## src/rtl/digit_sequencer.sv

```systemverilog
// rtl/digit_sequencer.sv - push-button driven 1..8 digit sequencer with auto-advance
//
// Purpose: debounces two raw push-buttons, advances a displayed digit 1..8
//          on each "next" press or periodic auto tick, and blanks the
//          display on a "clear" press.
// Ports:
//   clk        system clock, all state on rising edge
//   rst        asynchronous active-high reset
//   btn_next   raw push-button, advance digit
//   btn_clear  raw push-button, blank display
//   auto_en    level, enables periodic auto-advance while showing
//   num        registered 7-segment code: 1001..1111 = 1..7, 1000 = 8, 0000 = blank
//   value      registered binary digit 1..8, 0 when blank
//   wrap       one-cycle pulse when the digit advances from 8 to 1
module digit_sequencer #(
   parameter int DEB_CYCLES = 1_000_000,
   parameter int TICK_DIV   = 100_000_000
) (
   input  logic       clk,
   input  logic       rst,
   input  logic       btn_next,
   input  logic       btn_clear,
   input  logic       auto_en,
   output logic [3:0] num,
   output logic [3:0] value,
   output logic       wrap
);

   localparam int DW = $clog2(DEB_CYCLES);
   localparam int PW = $clog2(TICK_DIV);
   localparam logic [DW-1:0] DEB_MAX = DW'(DEB_CYCLES - 1);
   localparam logic [DW-1:0] D_ONE   = DW'(1);
   localparam logic [PW-1:0] P_MAX   = PW'(TICK_DIV - 1);
   localparam logic [PW-1:0] P_ONE   = PW'(1);

   typedef enum logic {BLANK, SHOW} state_t;

   // Button lanes: bit 0 = next, bit 1 = clear.
   logic [1:0]    sync1, sync2, deb, deb_q;
   logic [DW-1:0] cnt [2];
   logic [1:0]    press;

   state_t        state_q, state_d;
   logic [3:0]    value_q, value_d;
   logic [3:0]    num_q, num_d;
   logic          wrap_q, wrap_d;
   logic [PW-1:0] presc_q, presc_d;
   logic          tick;
   logic          next_p, clear_p;

   // Synchronizers and debouncers. The debounced level only flips after
   // DEB_CYCLES consecutive mismatching cycles; any agreeing cycle restarts.
   always_ff @(posedge clk or posedge rst) begin
      if (rst) begin
         sync1  <= '0;
         sync2  <= '0;
         deb    <= '0;
         deb_q  <= '0;
         cnt[0] <= '0;
         cnt[1] <= '0;
      end else begin
         sync1 <= {btn_clear, btn_next};
         sync2 <= sync1;
         deb_q <= deb;
         for (int i = 0; i < 2; i++) begin
            if (sync2[i] != deb[i]) begin
               if (cnt[i] == DEB_MAX) begin
                  deb[i] <= sync2[i];
                  cnt[i] <= '0;
               end else begin
                  cnt[i] <= cnt[i] + D_ONE;
               end
            end else begin
               cnt[i] <= '0;
            end
         end
      end
   end

   // Rising edge of the debounced level only; releases produce nothing.
   assign press   = deb & ~deb_q;
   assign next_p  = press[0];
   assign clear_p = press[1];

   assign tick = (state_q == SHOW) && auto_en && (presc_q == P_MAX);

   always_ff @(posedge clk or posedge rst) begin
      if (rst) begin
         state_q <= BLANK;
         value_q <= '0;
         num_q   <= '0;
         wrap_q  <= 1'b0;
         presc_q <= '0;
      end else begin
         state_q <= state_d;
         value_q <= value_d;
         num_q   <= num_d;
         wrap_q  <= wrap_d;
         presc_q <= presc_d;
      end
   end

   always_comb begin
      state_d = state_q;
      value_d = value_q;
      presc_d = '0;
      wrap_d  = 1'b0;
      case (state_q)
         BLANK: begin
            if (next_p) begin
               state_d = SHOW;
               value_d = 4'd1;
            end
         end
         SHOW: begin
            if (clear_p) begin
               // Clear has priority over any coincident next press or tick.
               state_d = BLANK;
               value_d = 4'd0;
            end else begin
               if (auto_en && !tick && !next_p) begin
                  presc_d = presc_q + P_ONE;
               end
               // Next and tick together still produce a single step.
               if (next_p || tick) begin
                  if (value_q == 4'd8) begin
                     value_d = 4'd1;
                     wrap_d  = 1'b1;
                  end else begin
                     value_d = value_q + 4'd1;
                  end
               end
            end
         end
         default: begin
            state_d = BLANK;
            value_d = 4'd0;
         end
      endcase
      num_d = (state_d == SHOW) ? {1'b1, value_d[2:0]} : 4'b0000;
   end

   assign num   = num_q;
   assign value = value_q;
   assign wrap  = wrap_q;

endmodule

```

## config.mk

```make
export PLATFORM = asap7
export DESIGN_NAME = digit_sequencer
export DESIGN_NICKNAME = d
export VERILOG_FILES = /design/src/rtl/digit_sequencer.sv
export SDC_FILE = /design/constraint.sdc
export NUM_CORES = 1
export LEC_CHECK = 0
export BUFFER_PORTS_ARGS = -buffer_cell BUFx2_ASAP7_75t_R
export CAP_MARGIN = 30
export CORE_MARGIN = 1
export CORE_UTILIZATION = 60
export CORNER = TC
export DETAILED_ROUTE_END_ITERATION = 6
export PLACE_DENSITY = 0.79
export SYNTH_ARGS = -nofsm -noshare
export SYNTH_HDL_FRONTEND = slang
export SYNTH_SLANG_ARGS = --single-unit
```

## constraint.sdc

```tcl
# times in ps, capacitances in fF
create_clock -name clk -period 820 [get_ports clk]
set_input_delay 41 -clock clk [delete_from_list [all_inputs] [get_ports clk]]
set_output_delay 41 -clock clk [all_outputs]
set_load 10 [all_outputs]
```

After elaboration in Yosys (flattened, before gate mapping):

Index checks and enable logic that the tools add are counted.

* multiply operators: 0
* reduce and logical (&&, ||, !) cells: 10
* bitwise logic cells: 3
* shifts and indexed selects: 0
* multiplexer cells: 20
* equal/unequal tests: 8
* divide/modulo/power cells: 0
* add/sub/neg operators: 4
* magnitude comparators: 0

Operators with widths (number)
* $mux 27: 3
* $mux 20: 4
* $add 20x1->20 const B: 2
* $eq 20x20->1 const B: 2
* $add 27x1->27 const B: 1
* $eq 27x27->1 const B: 1
* $mux 4: 5
* $pmux 4 s2: 1
* $mux 1: 6
* $reduce_and 2->1: 3
* $add 4x1->4 const B: 1
* $eq 4x4->1 const B: 1
* $logic_and 1x1->1: 4
* $ne 3x2->1 const B: 1
* $and 2x2->2: 1
* $logic_not 1->1: 2
* $ne 1x1->1: 2
* $ne 2x2->1 const B: 1
* $not 2->2: 1
* $pmux 1 s2: 1
* $logic_or 1x1->1: 1
* $not 1->1: 1

* flip-flop bits (word level): 85
* latch bits: 0
* memories kept: 0
* output and inout bits: 9
* ROM bits: 0
* memory bits (writable): 0
* word-level logic and storage cells: 58
* bits of input ports: 5

Longest topological paths before layout:

Gate-level depths: netlist of run 1.

* word-level depth: 8
* depth in mapped cells: 8
* depth with buffers taken out: 5

Worst setup path before layout of run 1:

OpenSTA, ideal clock, no wires.

* path kind: register -> register
* from: reg cnt[0] (netlist name)
* to: reg cnt[19] (netlist name)
* stages on the path, launching flop included: 8
* buffers on the path: 2
* arrival: 303.4 ps
* period minus slack after synthesis: 322.2 ps
* data required time: 801.2 ps
* path slack: 497.8 ps
* cells stage by stage: DFFASRHQNx1 -> OR5x1 -> BUFx3 -> OR5x1 -> BUFx6f -> OR3x1 -> XOR2x2 -> AND2x2

* cells in the longest elaborated chain, start to end: 3
* elaborated cells between the ends (all ways): 4
* those cells by class: add/sub: 1; eq/ne: 1; mux: 2

RTL lines
* from (decl): line 40 `logic [DW-1:0] cnt [2];`
* from (signal, indexed assignment): line 71 `cnt[i] <= cnt[i] + D_ONE;`
* $add 20x1->20 or $eq 20x20->1 (tied branches): line 71, 67
* $mux 20 (*): line 67 `if (cnt[i] == DEB_MAX) begin`
* $mux 20 (*): line 66 `if (sync2[i] != deb[i]) begin`

Mark *: on every way between the ends. The rest lies on a longest branch, timed or not.
A chain may end at the register's enable or synchronous reset.

Final worst setup path of run 1:

* from: reg presc_q[0]
* to: reg presc_q[17]

* cells in the longest elaborated chain, start to end: 8
* elaborated cells between the ends (all ways): 9
* those cells by class: add/sub: 1; eq/ne: 1; mux: 3; reduce/logical: 4

RTL lines
* from (decl): line 47 `logic [PW-1:0] presc_q, presc_d;`
* from (signal assigned): line 99 `presc_q <= presc_d;`
* parallel branches: the longest is 5 deep, another holds $add 27x1->27
* $mux 27 (*): line 121 `if (auto_en && !tick && !next_p) begin`
* $mux 27 (*): line 116 `if (clear_p) begin`
* $mux 27 (*): line 108 `case (state_q)`
* named net presc_d[17]: line 47

Mark *: on every way through the listed nets, which the timed path passes.

==> results of run 1 <==
worst paths after layout:
path	endpoint	cells past startpoint	slack (ps)
worst min register to register	sync2[0]	1	47
worst max register to register	presc_q[17]	5	432
max in group asynchronous	presc_q[21]	6	651
worst min-delay path	value[0]	4	11
min in group clk	sync1[0]	4	18
worst max-delay path	presc_q[17]	5	432
layout by cell type (no fill, tap or decap), types with 16 or more instances in the layout:
cell type     n
BUFx2        31
TIEHIx1      84
NOR2x1       16
AND4x1       16
DFFASRHQNx1  84
NAND2x1      39
OR3x1        30
INVx1        23
AND2x2       23
OR4x1        21
OAI21x1      16
AND3x1       52
cells in the mapped netlist:
cell type / number / area share [%]
NAND3x1: 2 / 0.52
AND2x2: 23 / 3.2
AND5x1: 1 / 0.19
NOR2x1: 16 / 2.3
OAI21x1: 16 / 3.0
OA211x2: 4 / 0.75
AOI21x1: 2 / 0.38
OR4x1: 21 / 3.5
BUFx2: 10 / 1.2
AND4x1: 16 / 2.6
BUFx6f: 5 / 1.2
AND4x2: 1 / 0.19
OA21x2: 4 / 0.66
XOR2x2: 15 / 3.9
AND3x1: 52 / 7.3
INVx1: 24 / 1.7
DFFASRHQNx1: 84 / 51
OR2x2: 11 / 1.6
AND3x2: 1 / 0.16
OA221x2: 1 / 0.38
TIEHIx1: 1 / 0.070
OR5x1: 11 / 2.1
AO32x1: 2 / 0.38
NAND2x1: 39 / 5.5
AO221x1: 1 / 0.23
OR3x1: 30 / 4.2
BUFx3: 2 / 0.28
XNOR2x2: 2 / 0.52
AO21x1: 6 / 0.85
registers in the layout, summed over array words and instances, names as in the netlist:
name and cells:
cnt 40, num 4, deb 2, wrap 1, presc_q 27, sync2 2, sync1 2, deb_q 2
value 4
through the flow:
| step | hold slack [ps] | setup WS, ps | instance area [sq um] | power [W] | util, % |
|---|---|---|---|---|---|
| CTS | 8.69 | 435 | 69.4 | 0.000146 | 68.8 |
| floorplan | 30.6 | 498 | 65.7 | 0.0000797 | - |
| global route | 7.00 | 420 | 69.7 | 0.000152 | 69.1 |
| finish | 10.9 | 432 | 69.7 | 0.000146 | 69.1 |
| global placement | 46.6 | 448 | 67.3 | 0.0000808 | 66.7 |
| detailed placement | 46.5 | 442 | 67.3 | 0.0000809 | 66.7 |
cell families after synthesis:
family / share of synthesized area (%)
flip-flops: 51.3
buffers and inverters: 4.32
XOR/XNOR: 4.39
other: 0.0705
AO/OA/AOI/OAI: 6.62
AND/OR/NAND/NOR: 33.3
report_power, final:
part / internal (W) / switching, W / leakage (nW)
combinational: 0.00000297 / 0.00000696 / 32.0
clock: 0.0000269 / 0.0000399 / 1.70
sequential: 0.0000684 / 0.00000112 / 12.1
total: 0.0000983 / 0.0000480 / 45.8
per-layer routing:
metal  share of wire [%]  track usage [%]  wire length, microns
M5                   2.2             2.68                    21
M6                     0                0                     0
M3                    51             16.6                   489
M2                    38             19.8                   368
M7                     0                0                     0
M4                   8.4             2.17                    81
tightest hold or removal path: stages:
cell,delay [ps]
BUFx2,15
BUFx2,17
BUFx2,18
INVx2,24
layout make-up:
class	count	area [sq um]	share of cell area (%)
clock buffer	13	1.28	1.84
clock inverter	3	0.219	0.314
inverter	24	1.06	1.53
sequential	84	31.8	45.7
timing repair buffer	23	1.94	2.78
tie	84	3.67	5.27
tap	74	2.16	3.10
multi-input combinational	277	27.5	39.5
==> results_dict.tcl, run 1 <==
set metrics [dict create \
    outcome "complete, no violations" \
    nNetsFinal 508 \
    clock.fmax_ghz 2.58 \
    crit_start "presc_q[0]" \
    grt_pass1_wl_microns 1650 \
    crit_path_max_fanout 27 \
    crit_path_cell_trace "OR4x1 > OR2x2 > OR5x1 > AND4x2 > OA211x2" \
    row_count 37 \
    hold_class "in -> async" \
    stdcell_count 582 \
    synth_area_per_cell_sq_um 0.154 \
    p_leak_nw 45.8 \
    cp_top_family "simple AND/OR/NAND/NOR gates" \
    dp_hpwl_microns 664 \
    crit_buf_inv 0 \
    diodes 0 \
    fill_cells 519 \
    area_growth_pct 12.3 \
    hold_viol_final 0 \
    place_congestion 0.513 \
    maxCapViolCount 0 \
    cpMaxStageDelayCell "DFFASRHQNx1" \
    clock-sinks 84 \
    cts_setup_buffers 0 \
    ant_nets 0 \
    grt_pass1_vias 3659 \
    core_sq_um 101 \
    slew-limit-headroom_pct 60.8 \
    finalSetupViolCount 0 \
    io_buffers 13 \
    cts_hold_buf 8 \
    end_kind "register" \
    via_per_inst 6.99 \
    ir_worst_vdd_mv 0.967 \
    tightest_slew_ps 126 \
    numCtsBuffers 9 \
    via_count 4066 \
    ys_seq_elements 84 \
    htreeDepth 3 \
    synth_cell_type_count 29 \
    cts_buffer_depth 2 \
    period_minus_slack_ps 388 \
    start_util_pct 61.5 \
    critical_path_class "reg -> reg" \
    cp.arrival_ps 450 \
    cts-root-buf "BUFx2" \
    ys_seq_area_share_pct 51.3 \
    place_inst 557 \
    ios 14 \
    die_area_sq_um 148 \
    overflow 0 \
    fin_crit_sh_pct 47.3 \
    cts_repair_resize_count 0 \
    clock_latency_ps 68 \
    die_h_microns 12.2 \
    drt_wl_total_microns 960 \
    finalMaxSlewViolations 0 \
    clk_pin_slew_ps 39 \
    grt_max_degree 72 \
    yosysWarnings 1 \
    final_layout_size_suffix_gt1_share_pct 20.1 \
    slowest_delay_ps 83 \
    rsz0062_at_grt "false" \
    tns_ps 0 \
    syn_area_sq_um 62.1 \
    drtPass1Iterations 4 \
    drc 0 \
    syn-instance-count 403 \
    start_kind "register" \
    drt_iter0_drc 205 \
    tritoncts "built" \
    clock_skew_ps 7.61 \
    track_usage_pct 8.34 \
    wl_per_cell_microns 1.65 \
    r2r_start "presc_q[0]" \
    power.density_nw_per_um2 2100 \
    required_ps 882 \
    die_w_microns 12.2 \
]
Power figures use the tool's default switching activity.
==> run 2, diff against run 1 <==
==> constraint.sdc (replaced) <==
# times in ps, capacitances in fF
create_clock -name clk -period 380 [get_ports clk]
set_input_delay 19 -clock clk [delete_from_list [all_inputs] [get_ports clk]]
set_output_delay 19 -clock clk [all_outputs]
set_load 10 [all_outputs]
==> run 2 against run 1 <==
  * Sequential cell count unchanged
  * Via count up 1.7%
  * Power up 130%
  * Final area up 1.4%
  * Worst setup slack worse by 390 ps
==> results_dict.tcl, run 2 (synthesized netlist as in run 1, its figures left out) <==
set metrics [dict create \
    die_area_sq_um 148 \
    die_w_microns 12.2 \
    reg_top3 "cnt x40, presc_q x27" \
    ir_worst_vdd_mv 2.27 \
    dp_hpwl_microns 670 \
    period_minus_slack_ps 335 \
    place_area_sq_um 68.0 \
    required_ps 433 \
    area_growth_pct 13.8 \
    critical_path_class "reg -> reg" \
    power.total_w 0.000343 \
    layout_common_cells "DFFASRHQNx1, TIEHIx1, AND3x1" \
    start_util_pct 61.5 \
    place_congestion 0.511 \
    clk_pin_slew_ps 42 \
    cp.arrival_ps 388 \
    largest_reg_flops 40 \
    finalSetupViolCount 0 \
    grt_max_degree 85 \
    ios 14 \
    power.density_nw_per_um2 4850 \
    clock.fmax_ghz 2.99 \
    hold_class "in -> async" \
    nNetsFinal 517 \
    overflow 0 \
    clock_latency_ps 68 \
    p_leak_nw 47.7 \
    outcome "complete, no violations" \
    htreeDepth 3 \
    final_layout_size_suffix_gt1_share_pct 21.5 \
    drt_wl_total_microns 977 \
    crit_path_max_fanout 8 \
    cts_setup_buffers 0 \
    regMostFlops "cnt" \
    via_per_inst 7.00 \
    hold_viol_final 0 \
    clock_skew_ps 7.99 \
    grt_pass1_wl_microns 1650 \
    end_kind "register" \
    fin_crit_sh_pct 88.1 \
    grt_pass1_vias 3780 \
    drtPass1Iterations 3 \
    core_sq_um 101 \
    cts-root-buf "BUFx2" \
    diodes 0 \
    clock-sinks 84 \
    ant_nets 0 \
    start_kind "register" \
    rsz0062_at_grt "false" \
    track_usage_pct 8.29 \
    die_h_microns 12.2 \
    slew-limit-headroom_pct 49.2 \
    tns_ps 0 \
    numCtsBuffers 9 \
    drt_iter0_drc 129 \
    maxCapViolCount 0 \
    tritoncts "built" \
    drc 0 \
    tightest_slew_ps 163 \
    row_count 37 \
    io_buffers 13 \
    design_area_sq_um 70.7 \
    finalMaxSlewViolations 0 \
    wl_per_cell_microns 1.65 \
    via_count 4136 \
    cts_buffer_depth 2 \
    final_core_util_pct 70.0 \
]
## run 2: changes by cell type in the layout (fill, tap and decap cells not counted)
cell     previous run  this run
BUFx2              31        33
BUFx16f             1         0
BUFx3               1         7
BUFx6f              0         1
BUFx10              1         4
INVx3               3         1
## run 2: path summary, 6_finish.rpt
path | start | endpoint | slack [ps] | cells past startpoint
min in group clk | btn_next | sync1[0] | 14 | 5
max in group asynchronous | rst | cnt[33] | 309 | 5
worst min register to register | sync1[0] | sync2[0] | 46 | 1
worst max register to register | cnt[20] | cnt[39] | 45 | 5
worst min-delay path | rst | cnt[16] | 12 | 5
worst max-delay path | cnt[20] | cnt[39] | 45 | 5
## run 2: metal layers
metal	vias up	routed length, microns	GRT usage [%]
M5	0	19	2.57
M7	-	0	0
M1	1549	-	-
M3	234	502	16.8
M2	2330	372	19.8
M6	0	0	0
M4	23	82	1.74
## run 2: cell type report
type                    count  area (sq um)
well taps                  74          2.16
inverters                  24          1.06
tie cells                  84          3.67
clock buffers              15          1.82
multi-input cells         277          27.5
clock inverters             1        0.0729
fillers                   512          30.2
flip-flops and latches     84          31.8
repair buffers             32          2.51
## run 2: stage by stage
stage,cells,hold slack (ps),setup slack (ps)
CTS,589,2.44,46.8
global route,591,5.91,38.6
finish,591,11.7,45.3
detailed placement,564,24.6,48.3
floorplan,486,8.62,57.8
global placement,564,24.6,56.1
## run 2: critical path, cell delays in order (launching register included)
cell and delay, ps:
DFFASRHQNx1 83, OR5x1 71, OR4x1 67, OR3x1 44, XOR2x2 36, AND2x2 19
## run 2: power by group
part           switching, W  total (W)  internal (W)
registers        0.00000236   0.000150      0.000148
logic             0.0000152  0.0000212    0.00000604
clock network     0.0000854   0.000172     0.0000862
## run 2: timing repair
action	4_1_cts	5_1_grt
endpoints found under the hold margin	86	6
resized for setup	0	0
hold buffers	9	2
